`src/rtl/up_down_sweep_ctrl_pkg.sv`:
```
// -----------------------------------------------------------------------------
// up_down_sweep_ctrl_pkg
//
// Shared definitions for the up/down sweep controller and its counter:
//   - default counter and half-sweep counter widths
//   - direction encodings matching the up_down input of up_down_counter
//   - sweep state enumeration
// -----------------------------------------------------------------------------
package up_down_sweep_ctrl_pkg;

    localparam int CNT_WIDTH_DEF = 3;
    localparam int SWP_WIDTH_DEF = 4;

    localparam logic DIR_UP   = 1'b1;
    localparam logic DIR_DOWN = 1'b0;

    typedef enum logic [1:0] {
        ST_IDLE = 2'd0,
        ST_LOAD = 2'd1,
        ST_UP   = 2'd2,
        ST_DOWN = 2'd3
    } sweep_state_t;

endpackage : up_down_sweep_ctrl_pkg

```
`src/rtl/up_down_sweep_ctrl.sv`:
```
// -----------------------------------------------------------------------------
// up_down_sweep_ctrl
//
// Sequencer that makes an external up_down_counter sweep lo -> hi -> lo ...
// for a programmed number of half-sweeps (or continuously when the count is
// zero) and parks the counter with a continuous load whenever idle, since the
// counter itself has no enable.
//
// Ports:
//   clk          in   clock
//   reset_n      in   asynchronous active-low reset
//   start        in   one-cycle request, begins a sweep when idle
//   abort        in   one-cycle request, terminates an active sweep
//   lo_bound     in   lower sweep bound (unsigned)
//   hi_bound     in   upper sweep bound (unsigned)
//   num_sweeps   in   half-sweeps to run, 0 = continuous
//   counter_out  in   feedback from the counter
//   load         out  counter load strobe
//   up_down      out  counter direction, 1 = up
//   counter_in   out  counter load value (park value while idle)
//   busy         out  sweep active
//   done         out  one-cycle pulse on normal completion
//   cfg_err      out  one-cycle pulse when a start is rejected (lo >= hi)
//
// All outputs are registered.
// -----------------------------------------------------------------------------
module up_down_sweep_ctrl
    import up_down_sweep_ctrl_pkg::*;
#(
    parameter int CNT_WIDTH = CNT_WIDTH_DEF,
    parameter int SWP_WIDTH = SWP_WIDTH_DEF
) (
    input  logic                 clk,
    input  logic                 reset_n,
    input  logic                 start,
    input  logic                 abort,
    input  logic [CNT_WIDTH-1:0] lo_bound,
    input  logic [CNT_WIDTH-1:0] hi_bound,
    input  logic [SWP_WIDTH-1:0] num_sweeps,
    input  logic [CNT_WIDTH-1:0] counter_out,
    output logic                 load,
    output logic                 up_down,
    output logic [CNT_WIDTH-1:0] counter_in,
    output logic                 busy,
    output logic                 done,
    output logic                 cfg_err
);

    localparam logic [CNT_WIDTH-1:0] CNT_ONE  = {{(CNT_WIDTH-1){1'b0}}, 1'b1};
    localparam logic [CNT_WIDTH-1:0] CNT_ZERO = '0;
    localparam logic [SWP_WIDTH-1:0] SWP_ONE  = {{(SWP_WIDTH-1){1'b0}}, 1'b1};
    localparam logic [SWP_WIDTH-1:0] SWP_ZERO = '0;

    // Control state
    sweep_state_t         state_q,      state_d;
    logic                 load_q,       load_d;
    logic                 up_down_q,    up_down_d;
    logic [CNT_WIDTH-1:0] counter_in_q, counter_in_d;
    logic                 busy_q,       busy_d;
    logic                 done_q,       done_d;
    logic                 cfg_err_q,    cfg_err_d;
    logic [SWP_WIDTH-1:0] hs_cnt_q,     hs_cnt_d;

    // Captured sweep configuration (only meaningful after a start)
    logic [CNT_WIDTH-1:0] lo_q,  lo_d;
    logic [CNT_WIDTH-1:0] hi_q,  hi_d;
    logic [SWP_WIDTH-1:0] num_q, num_d;

    logic [SWP_WIDTH-1:0] hs_next;
    logic                 continuous;
    logic                 last_half;
    logic                 at_turn_up;
    logic                 at_turn_down;

    assign hs_next    = hs_cnt_q + SWP_ONE;
    assign continuous = (num_q == SWP_ZERO);
    assign last_half  = !continuous && (hs_next == num_q);

    // The counter moves one step per edge, so turning around when it is one
    // step short of a bound makes it dwell exactly one cycle on that bound.
    assign at_turn_up   = (counter_out == (hi_q - CNT_ONE));
    assign at_turn_down = (counter_out == (lo_q + CNT_ONE));

    always_comb begin
        state_d      = state_q;
        load_d       = load_q;
        up_down_d    = up_down_q;
        counter_in_d = counter_in_q;
        busy_d       = busy_q;
        done_d       = 1'b0;
        cfg_err_d    = 1'b0;
        hs_cnt_d     = hs_cnt_q;
        lo_d         = lo_q;
        hi_d         = hi_q;
        num_d        = num_q;

        case (state_q)
            ST_IDLE: begin
                // Keep reloading the park value so the counter cannot drift.
                load_d = 1'b1;
                busy_d = 1'b0;
                if (start && !abort) begin
                    if (lo_bound < hi_bound) begin
                        lo_d         = lo_bound;
                        hi_d         = hi_bound;
                        num_d        = num_sweeps;
                        hs_cnt_d     = SWP_ZERO;
                        counter_in_d = lo_bound;
                        up_down_d    = DIR_UP;
                        busy_d       = 1'b1;
                        state_d      = ST_LOAD;
                    end else begin
                        cfg_err_d = 1'b1;
                    end
                end
            end

            ST_LOAD: begin
                // counter_out still shows the old park value here; the load
                // of lo lands on this edge, so counting starts next cycle.
                load_d  = 1'b0;
                state_d = ST_UP;
            end

            ST_UP: begin
                if (at_turn_up) begin
                    up_down_d = DIR_DOWN;
                    state_d   = ST_DOWN;
                    if (!continuous) begin
                        hs_cnt_d = hs_next;
                    end
                    if (last_half) begin
                        load_d       = 1'b1;
                        counter_in_d = hi_q;
                        done_d       = 1'b1;
                        busy_d       = 1'b0;
                        state_d      = ST_IDLE;
                    end
                end
            end

            ST_DOWN: begin
                if (at_turn_down) begin
                    up_down_d = DIR_UP;
                    state_d   = ST_UP;
                    if (!continuous) begin
                        hs_cnt_d = hs_next;
                    end
                    if (last_half) begin
                        load_d       = 1'b1;
                        counter_in_d = lo_q;
                        done_d       = 1'b1;
                        busy_d       = 1'b0;
                        state_d      = ST_IDLE;
                    end
                end
            end

            default: begin
                load_d       = 1'b1;
                counter_in_d = CNT_ZERO;
                busy_d       = 1'b0;
                state_d      = ST_IDLE;
            end
        endcase

        // Abort wins over any turnaround or completion in the same cycle and
        // parks the counter at the captured lower bound.
        if (abort && (state_q != ST_IDLE)) begin
            load_d       = 1'b1;
            counter_in_d = lo_q;
            busy_d       = 1'b0;
            done_d       = 1'b0;
            state_d      = ST_IDLE;
        end
    end

    always_ff @(posedge clk or negedge reset_n) begin
        if (!reset_n) begin
            state_q      <= ST_IDLE;
            load_q       <= 1'b1;
            up_down_q    <= DIR_DOWN;
            counter_in_q <= CNT_ZERO;
            busy_q       <= 1'b0;
            done_q       <= 1'b0;
            cfg_err_q    <= 1'b0;
            hs_cnt_q     <= SWP_ZERO;
        end else begin
            state_q      <= state_d;
            load_q       <= load_d;
            up_down_q    <= up_down_d;
            counter_in_q <= counter_in_d;
            busy_q       <= busy_d;
            done_q       <= done_d;
            cfg_err_q    <= cfg_err_d;
            hs_cnt_q     <= hs_cnt_d;
        end
    end

    // Configuration copies are pure data, written only when a sweep starts.
    always_ff @(posedge clk) begin
        lo_q  <= lo_d;
        hi_q  <= hi_d;
        num_q <= num_d;
    end

    assign load       = load_q;
    assign up_down    = up_down_q;
    assign counter_in = counter_in_q;
    assign busy       = busy_q;
    assign done       = done_q;
    assign cfg_err    = cfg_err_q;

endmodule : up_down_sweep_ctrl

```
`config.mk`:
```
export PLATFORM = ihp-sg13g2
export DESIGN_NAME = up_down_sweep_ctrl
export DESIGN_NICKNAME = d
export VERILOG_FILES = /design/src/rtl/up_down_sweep_ctrl_pkg.sv /design/src/rtl/up_down_sweep_ctrl.sv
export SDC_FILE = /design/constraint.sdc
export NUM_CORES = 1
export LEC_CHECK = 0
export BUFFER_PORTS_ARGS = -buffer_cell sg13g2_buf_2
export CAP_MARGIN = 10
export CELL_PAD_IN_SITES_DETAIL_PLACEMENT = 0
export CELL_PAD_IN_SITES_GLOBAL_PLACEMENT = 1
export CORE_UTILIZATION = 40
export DETAILED_ROUTE_END_ITERATION = 10
export GPL_TIMING_DRIVEN = 0
export PLACE_DENSITY = 0.79
export SYNTH_ARGS = -nofsm -noshare
export SYNTH_HDL_FRONTEND = slang
export SYNTH_SLANG_ARGS = --single-unit
```
`constraint.sdc`:
```
create_clock -name clk -period 1.6 [get_ports clk]
set_clock_uncertainty 0.1 [all_clocks]
set_input_delay 0.08 -clock clk [delete_from_list [all_inputs] [get_ports clk]]
set_output_delay 0.08 -clock clk [all_outputs]
set_load 0.05 [all_outputs]
```
==> Word-level counts from Yosys, hierarchy flattened <==
Index checks and enable logic that the tools add are counted.
W data, S select, Z words.
{ "op_classes": {"n_addsub": 3, "n_lt_le_gt_ge": 1, "n_eq_ne": 16, "muxes": 47, "reduce_logical": 16} }
{ "ops": {"columns": ["op", "count"], "rows": [
  ["$mux W1", 21],
  ["$mux W3", 7],
  ["$mux W4", 5],
  ["$ne A3 B3 Y1 const B", 6],
  ["$mux W2", 7],
  ["$pmux W4 S3", 1],
  ["$pmux W3 S3", 1],
  ["$ne A2 B2 Y1 const B", 4],
  ["$pmux W2 S4", 1],
  ["$reduce_and A7 Y1", 1],
  ["$eq A3 B3 Y1", 2],
  ["$pmux W1 S3", 2],
  ["$reduce_and A3 Y1", 2],
  ["$reduce_and A5 Y1", 1],
  ["$add A4 B1 Y4 const B", 1],
  ["$eq A2 B2 Y1 const B", 2],
  ["$eq A4 B4 Y1", 1],
  ["$logic_not A4 Y1", 1],
  ["$pmux W1 S4", 1],
  ["$reduce_and A4 Y1", 1],
  ["$reduce_bool A4 Y1", 1],
  ["$add A3 B1 Y3 const B", 1],
  ["$logic_and A1 B1 Y1", 3],
  ["$lt A3 B3 Y1", 1],
  ["other kinds (8)", 9]
]} }
{ "word_totals": {"ff_bits": 24, "output_inout_bits": 8, "wordCells": 94} }

==> Depth between registers and ports, before layout <==
Gate-level depths: netlist of the first run.
{ "depth": {"depth_word": 7, "depth_mapped": 7, "mapped_depth_nobuf": 7} }

==> Least setup slack after synthesis of the first run <==
Ideal clock, no wire load.
{ "synth_path": {"kind": "reg2reg", "from": "register lo_q[0]", "to": "register hs_cnt_q[3]", "t_arrival_ns": 1.025, "setup_slack_ns": 0.356, "path_stages_with_launch": 8, "synth_period_minus_slack_ns": 1.244, "path_cell_list": "dfrbpq_1 -> nor2b_2 -> nand3b_1 -> a22oi_1 -> nor2_1 -> nand3b_1 -> or4_1 -> nand3_1"} }
{ "synth_between": {"elab_chain_cells": 4} }
{ "synth_rtl": {"columns": ["element", "line_no", "rtl"], "rows": [
  ["start, declared", "up_down_sweep_ctrl.sv:65", "logic [CNT_WIDTH-1:0] lo_q, lo_d;"],
  ["start signal, assigned", "up_down_sweep_ctrl.sv:202", "lo_q <= lo_d;"],
  ["$add A3 B1 Y3", "up_down_sweep_ctrl.sv:82", "assign at_turn_down = (counter_out == (lo_q + CNT_ONE));"],
  ["$eq A3 B3 Y1", "up_down_sweep_ctrl.sv:82", null],
  ["$ne A2 B2 Y1 (no line)", null, null],
  ["$reduce_and A5 Y1 (no line)", null, null],
  ["end signal, assigned", "up_down_sweep_ctrl.sv:196", "hs_cnt_q <= hs_cnt_d;"],
  ["end, declared", "up_down_sweep_ctrl.sv:62", "logic [SWP_WIDTH-1:0] hs_cnt_q, hs_cnt_d;"]
]} }
No other way between the ends.
A chain may end at the register's enable or synchronous reset.

==> Worst setup path after layout of the first run <==
Ends and elaborated chain as after synthesis.

==> results of run 1 <==
==> kinds of logic after synthesis <==
group | count (synthesis) | share of synthesized area [%]
DFF | 24 | 46.9
other | 1 | 0.289
buffers and inverters | 13 | 3.33
and+or+nand+nor | 72 | 25.7
AOI/OAI and AO/OA | 32 | 13.4
muxes | 12 | 8.68
xor gates and xnor gates | 3 | 1.74
==> timing repair <==
item / CTS / global route
endpoints found under the hold margin: 8 / 0
endpoints found under the setup margin: 0 / 9
gates resized for setup: 0 / 2
hold buffers: 8 / 0
==> worst min-delay path, delay by kind of cell <==
kind / cells / cell delay [ns]
AO/OA/AOI/OAI: 1 / 0.07
buffers and inverters: 2 / 0.13
==> layout make-up <==
cell class / count / area, sq um
Clock buffer: 5 / 72.6
Buffer: 2 / 23.6
Inverter: 11 / 59.9
Sequential cell: 24 / 1180
Timing Repair Buffer: 37 / 388
Fill cell: 346 / 2920
Tie cell: 10 / 72.6
Multi-Input combinational cell: 119 / 1240
==> final timing paths <==
| kind | from | endpoint | slack (ns) | cells past startpoint |
|---|---|---|---|---|
| worst min register to register | busy | busy | 0.21 | 1 |
| worst max register to register | lo_q[0] | hs_cnt_q[3] | 0.12 | 7 |
| max in group asynchronous | reset_n | busy | 1.13 | 2 |
| worst max-delay path | lo_q[0] | hs_cnt_q[3] | 0.12 | 7 |
| min in group asynchronous | reset_n | counter_in[0] | 0.15 | 2 |
| worst min-delay path | lo_bound[2] | lo_q[2] | 0.01 | 3 |
==> flip-flops by register name, summed over array words and instances, names as in the netlist <==
name and flops:
counter_in 3, load 1, done 1, num_q 4, state_q 2, hi_q 3, up_down 1, hs_cnt_q 4
lo_q 3, cfg_err 1, busy 1
==> stage by stage <==
| stage | total power (W) | worst slack, ns | util, % | std cells | hold WS, ns |
|---|---|---|---|---|---|
| 2_1_floorplan | 0.00165 | 0.356 | - | 166 | 0.0770 |
| 4_1_cts | 0.00209 | 0.0454 | 50.9 | 208 | 0.000116 |
| 5_1_grt | 0.00221 | 0.000803 | 51.0 | 208 | 0.00289 |
| 3_5_place_dp | 0.00183 | 0.110 | 47.5 | 195 | 0.177 |
| 6_report | 0.00208 | 0.125 | 51.0 | 208 | 0.0103 |
| 3_3_place_gp | 0.00179 | 0.173 | 46.9 | 190 | 0.170 |
==> power groups by stage <==
stage	Sequential (W)	Combinational, W	Clock, W
after global placement	0.00122	0.000576	0
after floorplan	0.00127	0.000378	0
after detailed placement	0.00121	0.000614	0
final	0.00120	0.000631	0.000247
after CTS	0.00120	0.000629	0.000254
after global routing	0.00123	0.000697	0.000285
==> metal layers <==
metal   vias to the layer above  GRT usage, %
Metal1                      658             -
Metal5                        -             0
Metal2                      526          14.4
Metal3                       23          8.33
Metal4                        0             0
==> placed cells by master (no fill, tap or decap) <==
master and n:
sg13g2_a21o_1 5, sg13g2_a21o_2 1, sg13g2_a21oi_1 7, sg13g2_a221oi_1 2, sg13g2_a22oi_1 6, sg13g2_and2_1 4, sg13g2_and3_1 1, sg13g2_and4_1 1
sg13g2_buf_1 3, sg13g2_buf_2 27, sg13g2_buf_4 6, sg13g2_dfrbpq_1 24, sg13g2_dlygate4sd3_1 8, sg13g2_inv_1 11, sg13g2_mux2_1 12, sg13g2_nand2_1 16
sg13g2_nand2_2 1, sg13g2_nand2b_1 6, sg13g2_nand3_1 6, sg13g2_nand3b_1 5, sg13g2_nand4_1 2, sg13g2_nor2_1 13, sg13g2_nor2b_1 9, sg13g2_nor2b_2 1
sg13g2_nor3_1 3, sg13g2_nor4_1 2, sg13g2_o21ai_1 11, sg13g2_or2_1 1, sg13g2_or4_1 1, sg13g2_tiehi 10, sg13g2_xnor2_1 2, sg13g2_xor2_1 1
==> results list, run 1 <==
- Clock transition time at the flip-flop clock pins of the worst setup and hold paths: 0.05 ns
- Reg power frac: 57.8%
- In the final routing, the length of wire on Metal2 measures between 2000 and 3000 um.
- TritonCTS built the clock tree.
- Die Wd: 114 um
- Crit-path most repeated cell: sg13g2_nand3b_1
* DIE AREA: 0.0130 sq mm
- Most frequently used cell type in the post-synthesis netlist: sg13g2_dfrbpq_1
- Post-synthesis register bit count: 24
* First-pass GRT wire length: 7890 um
- In this design, the largest share of critical-path delay is due to simple AND/OR/NAND/NOR gates.
* Sequential area share after synthesis: between 40% and 50%
- The initial antenna violation count is 0.
- Per report_power, the combinational group accounts for 30.3% of the total.
- After detailed routing, the average wire length per cell comes to about 23 um.
- Metal4 wire length: 69 um
- Number of DRC violations after detailed-routing iteration 0: 39
- CTS saw 24 sinks.
- At the worst endpoint, the required time is around 1.6 ns.
* Post-detailed-route count of antenna-violating nets: 0
- STA classifies the critical path endpoint as a register.
- After layout, the worst path uses just over 90% of the clock period.
- RSZ-0062 raised after global routing: false
- Pin placement for this block handled 25 I/O pins.
- The repair_antennas step left the layout with diodes totalling 0.
- In the routed design, unresolved DRC markers number 0.
* Arrival time of data at the critical path endpoint: ~1.5 ns
- Starting utilization of the core area: between 40% and 50%
- The core region is around 0.006 sq mm.
- Max Buffers Root-to-Sink: 2
- Walking the worst path, the cells encountered are nor2b_2 > nand3b_1 > a22oi_1 > nor2_1 > nand3b_1 > or4_1 > nand3_1.
- Counting every instance in the synthesized netlist gives roughly 160.
* Worst-path maximum fanout: 6
- In this run the static leakage power is between 150 and 200 nW.
- TritonCTS buffer count: 5
- Int Pwr: 0.00149 W
- Post-CTS Setup Repair Bufs: 0
- Relative slew slack: between 80% and 90%
* Crit start category: register
- Final Hold Vio Count: 0
* Clock power frac: between 10% and 20%
- The via count of the first global-routing pass is roughly 1200.
- After detailed routing, the number of vias per cell comes to just under 6.
* Number of warning messages in the yosys log: 1
- Setup violations remaining at the end of the flow were counted as 0.
- In the global route stage, overall resource usage came out at approximately 5.5%.
* Quantity of I/O buffers inserted on ports: 24
- Total number of vias: 1207
- Max-fanout violation count: 0
- Total Negative Setup Slacks: 0 ns
- CP max stage cell: sg13g2_nand3b_1
- Distinct cell type count of the synthesized netlist: 30
- The post-route netlist has around 17% of its cells at a drive strength greater than 1.
- The congestion estimate from routability-driven global placement came to between 0.4 and 0.5.
- Net switching fraction of the power: about 28%
- Placed cell area: between 0.002 and 0.003 sq mm
- The worst-case IR drop observed on VDD is 4.52 mV.
- Summed over all nets, wire length on Metal3 after detailed routing comes to ~2000 um.
* Final net count: between 200 and 250
* Predominant post-synthesis flop cell: sg13g2_dfrbpq_1
* Largest area contributor in the synthesized netlist: sg13g2_dfrbpq_1
- Detailed placement ended at an HPWL of 3650 um.
* Post-Route WL: between 4000 and 5000 um
* Max Slew Vio Count: 0
- Type of the setup path with the least slack: register to register
- Max layer used: Metal4
* Delay of the slowest critical-path stage: 0.25 ns
- Tap cell instance count: 0
- Clock Latency Late Sink: about 0.19 ns
- The number of buffers and inverters on the critical path is 0.
- Power spread over the standard cell area amounts to 686 mW/mm^2.
- The H-tree generated during clock tree synthesis spans 2 levels.
- The flow ran to the end, and the final reports show no timing, DRC or antenna violations.
- Largest cells by area after synthesis: sg13g2_dfrbpq_1 (47%), sg13g2_mux2_1 (8.7%), sg13g2_nand2_1 (4.6%)
- Dividing the synthesized area by the synthesized cell count gives 16.0 sq um.
- Switching pwr: 0.000589 W
* Maximum number of pins on one net before global-route repair: 9
* Leading cell types by count after synthesis: sg13g2_dfrbpq_1 (24), sg13g2_nand2_1 (16), sg13g2_nor2_1 (13)
* Global route total overflow: 0
* Length of the first detailed-routing pass in iterations: 4
* Maxcap violations: 0
- Final worst path period need: around 1.5 ns
- The floorplan step set the die height to approximately 110 um.
- The synthesized design devotes to its leading area cell type between 40% and 50% of total area.
* Class of the tightest hold or removal check: input port to register
* Layout area overhead: 21.0%
- Final non-filler cell area: roughly 0.0030 sq mm
- Static timing analysis puts the maximum clock frequency at 0.678 GHz.
- Cell at the root of the clock tree: sg13g2_buf_4
* Area of the mapped netlist: between 0.002 and 0.003 sq mm
* Measured slew at the worst slew-check pin: 0.277 ns
- Number of placement rows: 20
Power figures use the tool's default switching activity.
==> inputs of run 2 (changes only) <==
--- a/config.mk
+++ b/config.mk
@@ -9,10 +9,10 @@
 export CAP_MARGIN = 10
 export CELL_PAD_IN_SITES_DETAIL_PLACEMENT = 0
 export CELL_PAD_IN_SITES_GLOBAL_PLACEMENT = 1
-export CORE_UTILIZATION = 40
+export CORE_UTILIZATION = 44
 export DETAILED_ROUTE_END_ITERATION = 10
 export GPL_TIMING_DRIVEN = 0
-export PLACE_DENSITY = 0.79
+export PLACE_DENSITY = 0.85
 export SYNTH_ARGS = -nofsm -noshare
 export SYNTH_HDL_FRONTEND = slang
 export SYNTH_SLANG_ARGS = --single-unit
==> results list, run 2 (synthesis results as in run 1) <==
* Total Negative Setup Slacks: 0 ns
- Final critical-path share of the clock period: between 90 and 100%
* Max-fanout violation count: 0
- Clock Latency Late Sink: 0.19 ns
- Row generation in the floorplan step produced 19 rows.
- Together, buffers and inverters on the worst path number 0.
* Setup crit end kind: register
- From left edge to right edge, the die measures 111 um.
- Relative slew slack: 88.8%
* Setup violation total in the final timing report: 0
- Compared with the post-synthesis result, the final layout area differs by 21.6%.
- The design received a total of 0 well taps at floorplan.
- The HPWL after detailed placement is ~3600 um.
- For the finished layout, the period the worst path requires is 1.45 ns.
- Crit-path most repeated cell: sg13g2_nand3b_1
- RSZ-0062 raised after global routing: false
- Max Slew Vio Count: 0
- Once layout is done, the placed cells without fillers occupy just over 0.003 sq mm.
- TritonCTS built the clock tree.
- Entering global routing, the biggest net connects 9 pins.
* Worst ir drop on vdd: between 3 and 4 mV
* Clock transition time at the flip-flop clock pins of the worst setup and hold paths: approximately 0.040 ns
* Critical Path Stages: 7
- Remaining routing DRC violations: 0
* GR peak layer: Metal2
- The critical path starts at lo_q[0].
- For this run, global-route usage on Metal2 was measured as between 10% and 20%.
* Total number of vias: between 1000 and 1500
- The first global-routing pass estimated about 7700 um of wire.
- In the final design database the tool counted roughly 230 nets.
- WHS Path Cells: 2
* Source of the worst hold timing path: lo_bound[1]
- For this block, the routed nets add up to between 4000 and 5000 um of wire.
- CP max stage cell: sg13g2_nand3b_1
- Worst setup timing slack at the placement stage: 0.120 ns
- The number of clock buffers added by TritonCTS is 5.
* GR Layer Usage Metal3: under 10%
- Starting utilization of the core area: 46.7%
* Max Buffers Root-to-Sink: 2
- In the layout the commonest cells are sg13g2_buf_2 (27), sg13g2_dfrbpq_1 (24), sg13g2_nand2_1 (16).
- Across all hold checks on the routed design, the worst slack comes to between 0.01 and 0.015 ns.
* Startpoint of the most critical register-to-register path: lo_q[0]
* Vias per cell: about 6.0
* N_diodes: 0
* Routed length per instance: ~22 um
- Required time of the critical path: between 1.5 and 2 ns
- DIE AREA: between 0.01 and 0.015 sq mm
* Clock Sink Count: 24
- Crit start category: register
- Crit path setup slack, layout: about 0.15 ns
* Final GP Congestion: about 0.47
* Cell at the root of the clock tree: sg13g2_buf_4
* Worst-path maximum fanout: 6
* P per Cell Area: 681 mW/mm^2
* Vias in the first global route: approximately 1300
- Leaving out fill and tap cells, the most frequent cell in the layout is sg13g2_buf_2.
- On the worst path, the slowest cell contributes a delay of 0.25 ns.
* Class of the tightest hold or removal check: input port to register
- Measured slew at the worst slew-check pin: about 0.28 ns
* Maxcap violations: 0
- Counting cells, the worst reg-to-reg path comes to 7.
- Run status: complete, no violations
- The first detailed-routing pass ran for 4 iterations.
* Type of the setup path with the least slack: register to register
* Static leakage power: about 160 nW
- In this run the remaining antenna-violating nets after routing total 0.
- Antenna violations before repair: 0
- In the final layout, the share of cells above drive strength 1 is 17.2%.
* Chip Height: between 100 and 150 um
* Number of DRC violations after detailed-routing iteration 0: 94
- Core ar.: approximately 0.0054 sq mm
- Global route total overflow: 0
* Family with the most delay on the worst path: simple AND/OR/NAND/NOR gates
- Traced cell by cell, the critical path runs through nor2b_2 > nand3b_1 > a22oi_1 > nor2_1 > nand3b_1 > or4_1 > nand3_1.
- Biggest registers after layout: hs_cnt_q (4), num_q (4)
- Metal4 Track Usage GR: 0%
- After detailed placement, the total cell area comes to 0.00283 sq mm.
- The number of hold-slack violations in the final timing report came to 0.
* Top achievable clock speed: roughly 0.7 GHz
* Quantity of I/O buffers inserted on ports: 24
- Overall Global Routing Usage: 5.71%
- I/O Pins: 25
- CTS built an H-tree with a depth of 2.
- STA puts the critical path data arrival time at between 1 and 1.5 ns.
## run 2: where the power goes
| part | switching (W) | internal, W |
|---|---|---|
| combinational | 0.000338 | 0.000298 |
| clock | 0.000125 | 0.000115 |
| sequential | 0.000122 | 0.00108 |
| total | 0.000584 | 0.00149 |
## run 2: metal layers
| layer | wire, um | vias up |
|---|---|---|
| Metal3 | 1940 | 40 |
| Metal1 | - | 661 |
| Metal5 | 5 | - |
| Metal4 | 168 | 2 |
| Metal2 | 2560 | 541 |
## run 2: layout make-up
class / instances / area, sq um
Timing Repair Buffer: 38 / 405
Buffer: 2 / 23.6
Clock buffer: 5 / 72.6
Fill cell: 294 / 2330
Multi-Input combinational cell: 119 / 1240
Tie cell: 10 / 72.6
Sequential cell: 24 / 1180
Inverter: 11 / 59.9
## run 2: metrics by stage
| step | std cells | power (W) | util, % |
|---|---|---|---|
| 2_1_floorplan | 166 | 0.00165 | - |
| 3_3_place_gp | 190 | 0.00179 | 51.9 |
| 3_5_place_dp | 195 | 0.00183 | 52.6 |
| 4_1_cts | 209 | 0.00208 | 56.7 |
| 5_1_grt | 209 | 0.00219 | 56.7 |
| 6_report | 209 | 0.00208 | 56.7 |
## run 2: worst paths after layout
path | endpoint | slack, ns
min in group asynchronous | state_q[0] | 0.17
max | hs_cnt_q[3] | 0.15
max in group asynchronous | counter_in[2] | 0.94
max reg2reg | hs_cnt_q[3] | 0.15
min reg2reg | busy | 0.21
min | lo_q[1] | 0.01
## run 2: worst reg2reg max path, stage by stage, from the launching register on
cell and delay, ns:
sg13g2_dfrbpq_1 0.21, sg13g2_nor2b_2 0.13, sg13g2_nand3b_1 0.09, sg13g2_a22oi_1 0.17, sg13g2_nor2_1 0.10, sg13g2_nand3b_1 0.25, sg13g2_or4_1 0.24, sg13g2_nand3_1 0.05
## run 2: what timing repair did
action	CTS	global route
endpoints found under the setup margin	0	10
setup buffers	0	0
hold buffers	9	0
hold endpoints to repair	9	0
gates resized for setup	0	2
==> inputs of run 3 (changes only) <==
--- a/config.mk
+++ b/config.mk
@@ -5,14 +5,15 @@
 export SDC_FILE = /design/constraint.sdc
 export NUM_CORES = 1
 export LEC_CHECK = 0
-export BUFFER_PORTS_ARGS = -buffer_cell sg13g2_buf_2
 export CAP_MARGIN = 10
 export CELL_PAD_IN_SITES_DETAIL_PLACEMENT = 0
 export CELL_PAD_IN_SITES_GLOBAL_PLACEMENT = 1
-export CORE_UTILIZATION = 44
+export CORE_MARGIN = 20
+export CORE_UTILIZATION = 49
 export DETAILED_ROUTE_END_ITERATION = 10
+export DONT_BUFFER_PORTS = 1
 export GPL_TIMING_DRIVEN = 0
-export PLACE_DENSITY = 0.85
+export PLACE_DENSITY = 0.86
 export SYNTH_ARGS = -nofsm -noshare
 export SYNTH_HDL_FRONTEND = slang
 export SYNTH_SLANG_ARGS = --single-unit
==> constraint.sdc (replaced) <==
create_clock -name clk -period 1.6 [get_ports clk]
set_clock_uncertainty 0.1 [all_clocks]
set_input_delay 0.08 -clock clk [delete_from_list [all_inputs] [get_ports clk]]
set_output_delay 0.08 -clock clk [all_outputs]
set_load 0.005 [all_outputs]
==> results list, run 3 (synthesis results as in run 1) <==
* Int Pwr: about 0.0015 W
- Final Hold Vio Count: 0
- The worst setup path is captured at a register.
- Max-fanout violation count: 0
* Top achievable clock speed: between 0.6 and 0.7 GHz
* Most frequent cells in the layout: sg13g2_dfrbpq_1 (24), sg13g2_nand2_1 (16), sg13g2_nor2_1 (13), sg13g2_dlygate4sd3_1 (13), sg13g2_mux2_1 (12)
* Measured slew at the worst slew-check pin: 0.320 ns
- Required time of the critical path: ~1.6 ns
- For this design the static power due to leakage is 140 nW.
- Register-to-register path setup slack: between 0.1 and 0.15 ns
* Vias per cell: just over 6
* Class of the tightest hold or removal check: input port to register
* Quantity of I/O buffers inserted on ports: 0
- Cell at the root of the clock tree: sg13g2_buf_4
* Share of final-layout standard cells stronger than drive strength 1: 5.82%
- In the final layout, the registers with the most flip-flops are hs_cnt_q (4), num_q (4).
- The tool flagged a number of max-cap violations equal to 0.
* Crit path setup slack, layout: 0.109 ns
* Number of placement rows: 18
* Worst ir drop on vdd: between 4 and 5 mV
- For the worst setup path, the data arrival time is 1.47 ns.
- The core region is around 0.0048 sq mm.
* Clock Latency Late Sink: roughly 0.19 ns
* Routed length per instance: ~25 um
* Type of the setup path with the least slack: input port to register
- DIE AREA: 0.0124 sq mm
- Across every metal layer, demand over resource in global routing totals 5.31%.
- Clock-pin slew was measured on the worst setup and hold paths at 0.04 ns.
- The first TritonRoute pass finished after 4 iterations.
- After filler insertion, the fill cell instance count of the layout stands at 240.
- The worst path in the final design needs a cycle of 1.49 ns, including I/O delays and setup.
- Net switching fraction of the power: between 20% and 30%
- Max Buffers Root-to-Sink: 2
- Worst-path maximum fanout: 8
- Detailed placement ended at an HPWL of between 3000 and 4000 um.
- Post-Route WL: 4640 um
- The number of antenna diodes in the final layout is 0.
- In this run, the number of DRC markers left after iteration 0 of detailed routing was 40.
- Crit start category: input port
- Chip Height: 112 um
* Vias in the first global route: roughly 1200
- The initial antenna violation count was 0.
* Setup violation total in the final timing report: 0
* Starting utilization of the core area: roughly half
* Final net count: approximately 210
- Relative slew slack: between 80% and 90%
- Leading cell type in the layout, fill and taps excluded: sg13g2_dfrbpq_1
- Post-CTS Setup Repair Bufs: 0
- The worst path uses approximately 93% of the clock period.
- Setup total negative slack on the finished layout was measured at 0 ns.
* Maximum number of pins on one net before global-route repair: 15
- Total number of vias: approximately 1200
- Final GP Congestion: about 0.5
- TritonCTS built the clock tree.
- The detail route stage leaves a number of antenna-violating nets equal to 0.
* TritonCTS buffer count: 5
- Run status: complete, no violations
- Reg power frac: a little over three fifths
- Combinational cells account for 24.8% of the total power.
- Tap cell instance count: 0
* Clock power frac: roughly 13%
* Clock Sink Count: 24
- First-pass GRT wire length: slightly above 7000 um
- Clock H-tree levels: 2
* Switching pwr: 0.000479 W
- Max Slew Vio Count: 0
* Die Wd: 112 um
* Worst setup timing slack at the placement stage: between 0.08 and 0.09 ns
- P per Cell Area: between 600 and 700 mW/mm^2
* RSZ-0062 raised after global routing: false
- Pin placement for this block handled 25 I/O pins.
- Layout area overhead: 15.5%
- The total overflow left after global routing is 0.
- For this run, design rule violations remaining after detail routing come to 0.
[run 3: cell count changes in the layout (fill, tap and decap cells not counted)]
cell	previous run	this run
sg13g2_buf_2	27	2
sg13g2_dlygate4sd3_1	9	13
sg13g2_buf_1	3	4
[run 3: worst paths after layout]
path | start | to | cells past startpoint
max in group asynchronous | reset_n | counter_in[1] | 2
min in group asynchronous | reset_n | hs_cnt_q[0] | 2
worst min-delay path | lo_bound[2] | cfg_err | 2
worst min register to register | hs_cnt_q[1] | hs_cnt_q[1] | 1
worst max register to register | lo_q[0] | hs_cnt_q[3] | 7
worst max-delay path | lo_bound[2] | num_q[1] | 8
[run 3: what timing repair did]
| item | 4_1_cts | 5_1_grt |
|---|---|---|
| hold buffers | 13 | 0 |
| endpoints found under the setup margin | 0 | 3 |
| gates resized for setup | 0 | 1 |
| hold endpoints to repair | 28 | 0 |
[run 3: worst max-delay path, cell delays in order]
cell and delay [ns]:
sg13g2_dlygate4sd3_1 0.36, sg13g2_inv_1 0.05, sg13g2_a221oi_1 0.08, sg13g2_a21oi_1 0.18, sg13g2_and3_1 0.18, sg13g2_buf_2 0.11
sg13g2_buf_1 0.22, sg13g2_mux2_1 0.21
[run 3: layer usage]
metal	part of all wire, %	routed length [um]	vias up	global-route usage, %
Metal4	2.1	96	0	0
Metal2	53	2460	522	13.5
Metal3	45	2080	23	8.41
Metal5	0	0	-	0
Metal1	-	-	623	-
[run 3: through the flow]
| stage | power, W | instances | util (%) | cell area [sq um] | hold slack (ns) |
|---|---|---|---|---|---|
| 4_1_cts | 0.00195 | 187 | 59.6 | 2880 | 0.0138 |
| 3_3_place_gp | 0.00164 | 166 | 53.3 | 2570 | 0.0870 |
| 5_1_grt | 0.00204 | 189 | 59.9 | 2900 | 0.0192 |
| 2_1_floorplan | 0.00155 | 166 | - | 2570 | 0.0770 |
| 6_report | 0.00194 | 189 | 59.9 | 2900 | 0.0239 |
| 3_5_place_dp | 0.00168 | 169 | 53.7 | 2600 | 0.0867 |
[run 3: power by group through the flow]
stage	Sequential (W)	Clock, W	Combinational, W
after floorplan	0.00118	0	0.000371
after global placement	0.00123	0	0.000410
after detailed placement	0.00122	0	0.000453
after CTS	0.00122	0.000253	0.000476
after global routing	0.00124	0.000275	0.000527
final	0.00121	0.000245	0.000481
[run 3: area by class of cell]
type,instances,area (sq um),area share (%)
plain buffers,2,23.6,0.814
clock buffers,5,72.6,2.50
inverters,11,59.9,2.07
multi-input cells,119,1240,42.9
flip-flops and latches,24,1180,40.6
tie cells,10,72.6,2.50
repair buffers,18,250,8.64
